<file path="src/rtl/wb_regfile.sv">
// Write-back stage fused with the 32 x XLEN integer register file and the instret counter.
// Optional macro RF_WB_BYPASS_EN: same-cycle write-through on the read ports.
module wb_regfile #(
  parameter int unsigned XLEN = 32
) (
  input  logic            clk,
  input  logic            reset_n,
  input  logic [XLEN-1:0] alu_result_in,
  input  logic [XLEN-1:0] mem_read_data_in,
  input  logic [XLEN-1:0] pc_plus_4_in,
  input  logic [XLEN-1:0] csr_rdata_in,
  input  logic [4:0]      rd_addr_in,
  input  logic            reg_write_in,
  input  logic [1:0]      wb_sel_in,
  input  logic            valid_in,
  input  logic [4:0]      rs1_addr,
  input  logic [4:0]      rs2_addr,
  output logic [XLEN-1:0] rs1_data,
  output logic [XLEN-1:0] rs2_data,
  output logic [XLEN-1:0] wb_data_out,
  output logic [4:0]      wb_rd_out,
  output logic            wb_we_out,
  output logic [63:0]     retire_count
);

  logic [XLEN-1:0] r_regs [32];
  logic [63:0]     r_retire_count;
  logic [XLEN-1:0] w_wb_data;
  logic            w_we;

  always_comb begin
    w_wb_data = '0;
    unique case (wb_sel_in)
      2'b00:   w_wb_data = alu_result_in;
      2'b01:   w_wb_data = mem_read_data_in;
      2'b10:   w_wb_data = pc_plus_4_in;
      default: w_wb_data = csr_rdata_in;
    endcase
  end

  // rd == 0 is folded in here so x0 is never written and never bypassed.
  assign w_we        = valid_in & reg_write_in & (rd_addr_in != 5'd0);
  assign wb_data_out = w_wb_data;
  assign wb_we_out   = w_we;
  assign wb_rd_out   = rd_addr_in;

  always_ff @(posedge clk or negedge reset_n) begin
    if (!reset_n) begin
      for (int i = 0; i < 32; i++) begin
        r_regs[i] <= '0;
      end
    end else if (w_we) begin
      r_regs[rd_addr_in] <= w_wb_data;
    end
  end

  always_ff @(posedge clk or negedge reset_n) begin
    if (!reset_n) begin
      r_retire_count <= '0;
    end else if (valid_in) begin
      r_retire_count <= r_retire_count + 64'd1;
    end
  end

  assign retire_count = r_retire_count;

  always_comb begin
    rs1_data = (rs1_addr == 5'd0) ? '0 : r_regs[rs1_addr];
    rs2_data = (rs2_addr == 5'd0) ? '0 : r_regs[rs2_addr];
`ifdef RF_WB_BYPASS_EN
    if (w_we && (rs1_addr == rd_addr_in)) rs1_data = w_wb_data;
    if (w_we && (rs2_addr == rd_addr_in)) rs2_data = w_wb_data;
`endif
  end

endmodule

</file>
<file path="config.mk">
export PLATFORM = asap7
export DESIGN_NAME = wb_regfile
export DESIGN_NICKNAME = d
export VERILOG_FILES = /design/src/rtl/wb_regfile.sv
export SDC_FILE = /design/constraint.sdc
export NUM_CORES = 2
export LEC_CHECK = 0
export BUFFER_PORTS_ARGS = -buffer_cell BUFx3_ASAP7_75t_R
export CORE_MARGIN = 1.5
export CORE_UTILIZATION = 55
export CORNER = WC
export CTS_BUF_LIST = BUFx8_ASAP7_75t_R
export DETAILED_ROUTE_END_ITERATION = 10
export PLACE_DENSITY = 0.7
export SLEW_MARGIN = 20
export SYNTH_ARGS = -nofsm -noshare
export SYNTH_HDL_FRONTEND = slang
export SYNTH_SLANG_ARGS = --single-unit
</file>
<file path="constraint.sdc">
# times in ps, capacitances in fF
create_clock -name clk -period 2400 [get_ports clk]
set_input_delay 720 -clock clk [delete_from_list [all_inputs] [get_ports clk]]
set_output_delay 720 -clock clk [all_outputs]
set_load 5 [all_outputs]
</file>
==> out/summary.txt <==
F_max = 466 MHz
Crit end category = output pin
Later-pin clock latency in the skew report = 162 ps
Synth warn = 1
Final instance area = 0.00107 mm2
Switching share of power = 32.1%
Worst Setup Start Kind = input pin
Total GRT Usage = 17.1%
Critical-path cell list = BUFx12 -> BUFx5 -> BUFx5 -> NAND2x1 -> OA211x2 -> OR3x1 -> AND3x1 -> AO221x1 -> AO21x1 -> BUFx3
Internal power = 0.899 mW
Mapped Avg Cell Area = 0.129 um2
Final global-route overflow total = 0
Mapped Cells = 7558
Cts bufs inserted = 140
Largest stage delay, worst path = 133 ps
Synth Register Bits = 1056
RSZ-0062 raised after global routing = no
Sw Pwr = 0.430 mW
Tmin final = 2145 ps
Clk buf depth = 3
DR WL M3 = 14300 um
Final hold vios = 0
WL/cell = 3.34 um
Via density = 8.71
Crit Path Category = input pin to output pin
GPL Wtd Cong = 0.602
Cell variety after synth = 32
Post-route DRC = 0
Status = finished with violations
Leak = 9690 nW
Worst-Margin Slew = 327 ps
CP delay by family, top = buffers and inverters
Most used DFF post-synth = DFFASRHQNx1
Vias = 78.7k
H-tree depth = 4
Synth top area cells = DFFASRHQNx1, AO21x1, NOR2x1
Number of hold buffers added after CTS = 0
CTS resizes = 0
Clk pwr share = 26.0%
Max-Cap Viols = 0
DR iter-0 viols = 2661
Share of cells above drive strength 1 = 23.2%
Seq/Total Area, Yosys = 41.0%
Final Max Tran Viols = 15
Placeable core region = 0.00176 mm2
Critical Path RT = 1680 ps
CTS tree = done
Largest net degree at the start of global routing = 92
Port buffer count = 314
Num Clock Sinks = 1056
Synth top area share = 41.0%
Critical path buffer and inverter count = 4
Top Ports = 315
CP max FO = 73
Rows = 155
Final period util = 89.4%
P per Cell Area = 1250 mW/mm2
Comb power frac = 30.9%
DR pass1 iterations = 5
Nets = 8703
CTS root buf = BUFx8
First-pass GRT wire length = 42700 um
Synthesized cell area = 977 um2
Final setup skew = 11.1 ps
Initial Util = 55.4%
Critical Path AT = 1425 ps
Antenna Violating Nets Remaining = 0
Highest Signal Layer = M6
Drt total wl = 30200 um
Failing checks = slew limit
Total Neg Setup Slack = 0 ps
Worst VDD drop = 535 uV
CTS clock-pin slew for the worst setup and hold paths = 21 ps
Die area = 0.00204 mm2
Sequential Power Share = 43.1%
DR WL M4 = 5830 um
Area Overhead vs Synth = 9.43%
Placed cell areas = 0.00103 mm2
Hold Path Class = flop to flop
M2 Wirelength = 9260 um
Crit-path slowest cell = BUFx5
Vias in the first global route = 66.3k
R2R Setup Slk = 1782 ps
Antenna cell count = 0
Max-Slew Margin vs Limit = -2.14%
Fraction of registers with async set/reset = 100%
Final setup vio count = 0
Die Y = 45.1 um
Commonest cells post-synth = AO21x1, NOR2x1, DFFASRHQNx1
Setup Fix Bufs, Post-CTS = 0
Die X = 45.1 um
CP dominant cell by count = BUFx5
Post-DP HPWL = 18100 um
Top-count cell post-synth = AO21x1
Area leader, netlist = DFFASRHQNx1
logic make-up after synthesis:
group                  share of synthesized area [%]
buffers and inverters                           8.10
XOR/XNOR                                        1.02
flip-flops                                      41.0
other                                        0.00448
AND/OR/NAND/NOR                                 23.3
AO/OA/AOI/OAI                                   26.6
per-layer routing:
metal / track usage (%) / vias to the layer above
M2: 40.6 / 43700
M6: 0.138 / 0
M5: 3.03 / 30
M4: 6.53 / 648
M3: 34.0 / 7864
M1: - / 26500
M7: 0 / -
final timing paths:
check / end / cells past startpoint / start
worst max-delay path: rs1_data[16] / 10 / rs1_addr[0]
worst min register to register: retire_count[63] / 2 / retire_count[63]
worst min-delay path: retire_count[63] / 2 / retire_count[63]
min in group asynchronous: r_regs[575] / 1 / reset_n
worst max register to register: retire_count[49] / 6 / retire_count[3]
max in group asynchronous: r_regs[485] / 5 / reset_n
worst reg2reg max path, stage by stage, from the launching register on:
cell and delay [ps]:
DFFASRHQNx1 116, OR3x1 74, OR4x1 104, OR4x1 101, OR4x1 88, OR3x1 54, XNOR2x2 45
power groups by stage:
stage	sequential (mW)	clock, mW	combinational [mW]
after global routing	0.583	0.362	0.430
after CTS	0.576	0.347	0.405
after floorplan	0.571	0	0.345
final	0.578	0.348	0.413
after detailed placement	0.583	0	0.404
after global placement	0.582	0	0.400
sequential cells by signal, indices dropped and copies added (netlist names):
register,flops
r_regs,992
retire_count,64
metrics by stage:
| stage | hold slack (ps) | util (%) | setup WS [ps] | cells | power (mW) |
|---|---|---|---|---|---|
| global route | 110 | 60.6 | 248 | 9038 | 1.38 |
| CTS | 103 | 60.2 | 304 | 9003 | 1.33 |
| global placement | 101 | 58.3 | 309 | 8763 | 0.982 |
| detailed placement | 103 | 58.3 | 304 | 8765 | 0.986 |
| finish | 102 | 60.6 | 255 | 9038 | 1.34 |
| floorplan | 109 | - | 554 | 8613 | 0.916 |
layout make-up:
cell class,instances,area (um2)
multi-input combinational,5178,497
timing repair buffer,526,53.9
fill,9636,694
tap,388,11.3
tie,1056,46.2
clock buffer,172,30.1
inverter,596,26.4
sequential,1056,400
clock inverter,66,3.31
placed cells by master, fill, tap and decap left out, drive strengths merged:
cell type	instances
AO21	1435
AOI211	45
NAND3	1
AND5	1
AND2	322
AO33	5
INV	662
BUF	698
OA211	673
OR4	102
OR5	19
OAI22	11
AOI21	8
NOR2	1086
OR3	218
AOI22	59
AO221	68
OAI21	74
XNOR2	62
AO32	4
OR2	64
AND3	100
TIEHI	1056
DFFASRHQN	1056
NAND2	652
AND4	7
OA222	9
NOR3	1
AO22	4
OA21	148
Power figures use the tool's default switching activity.
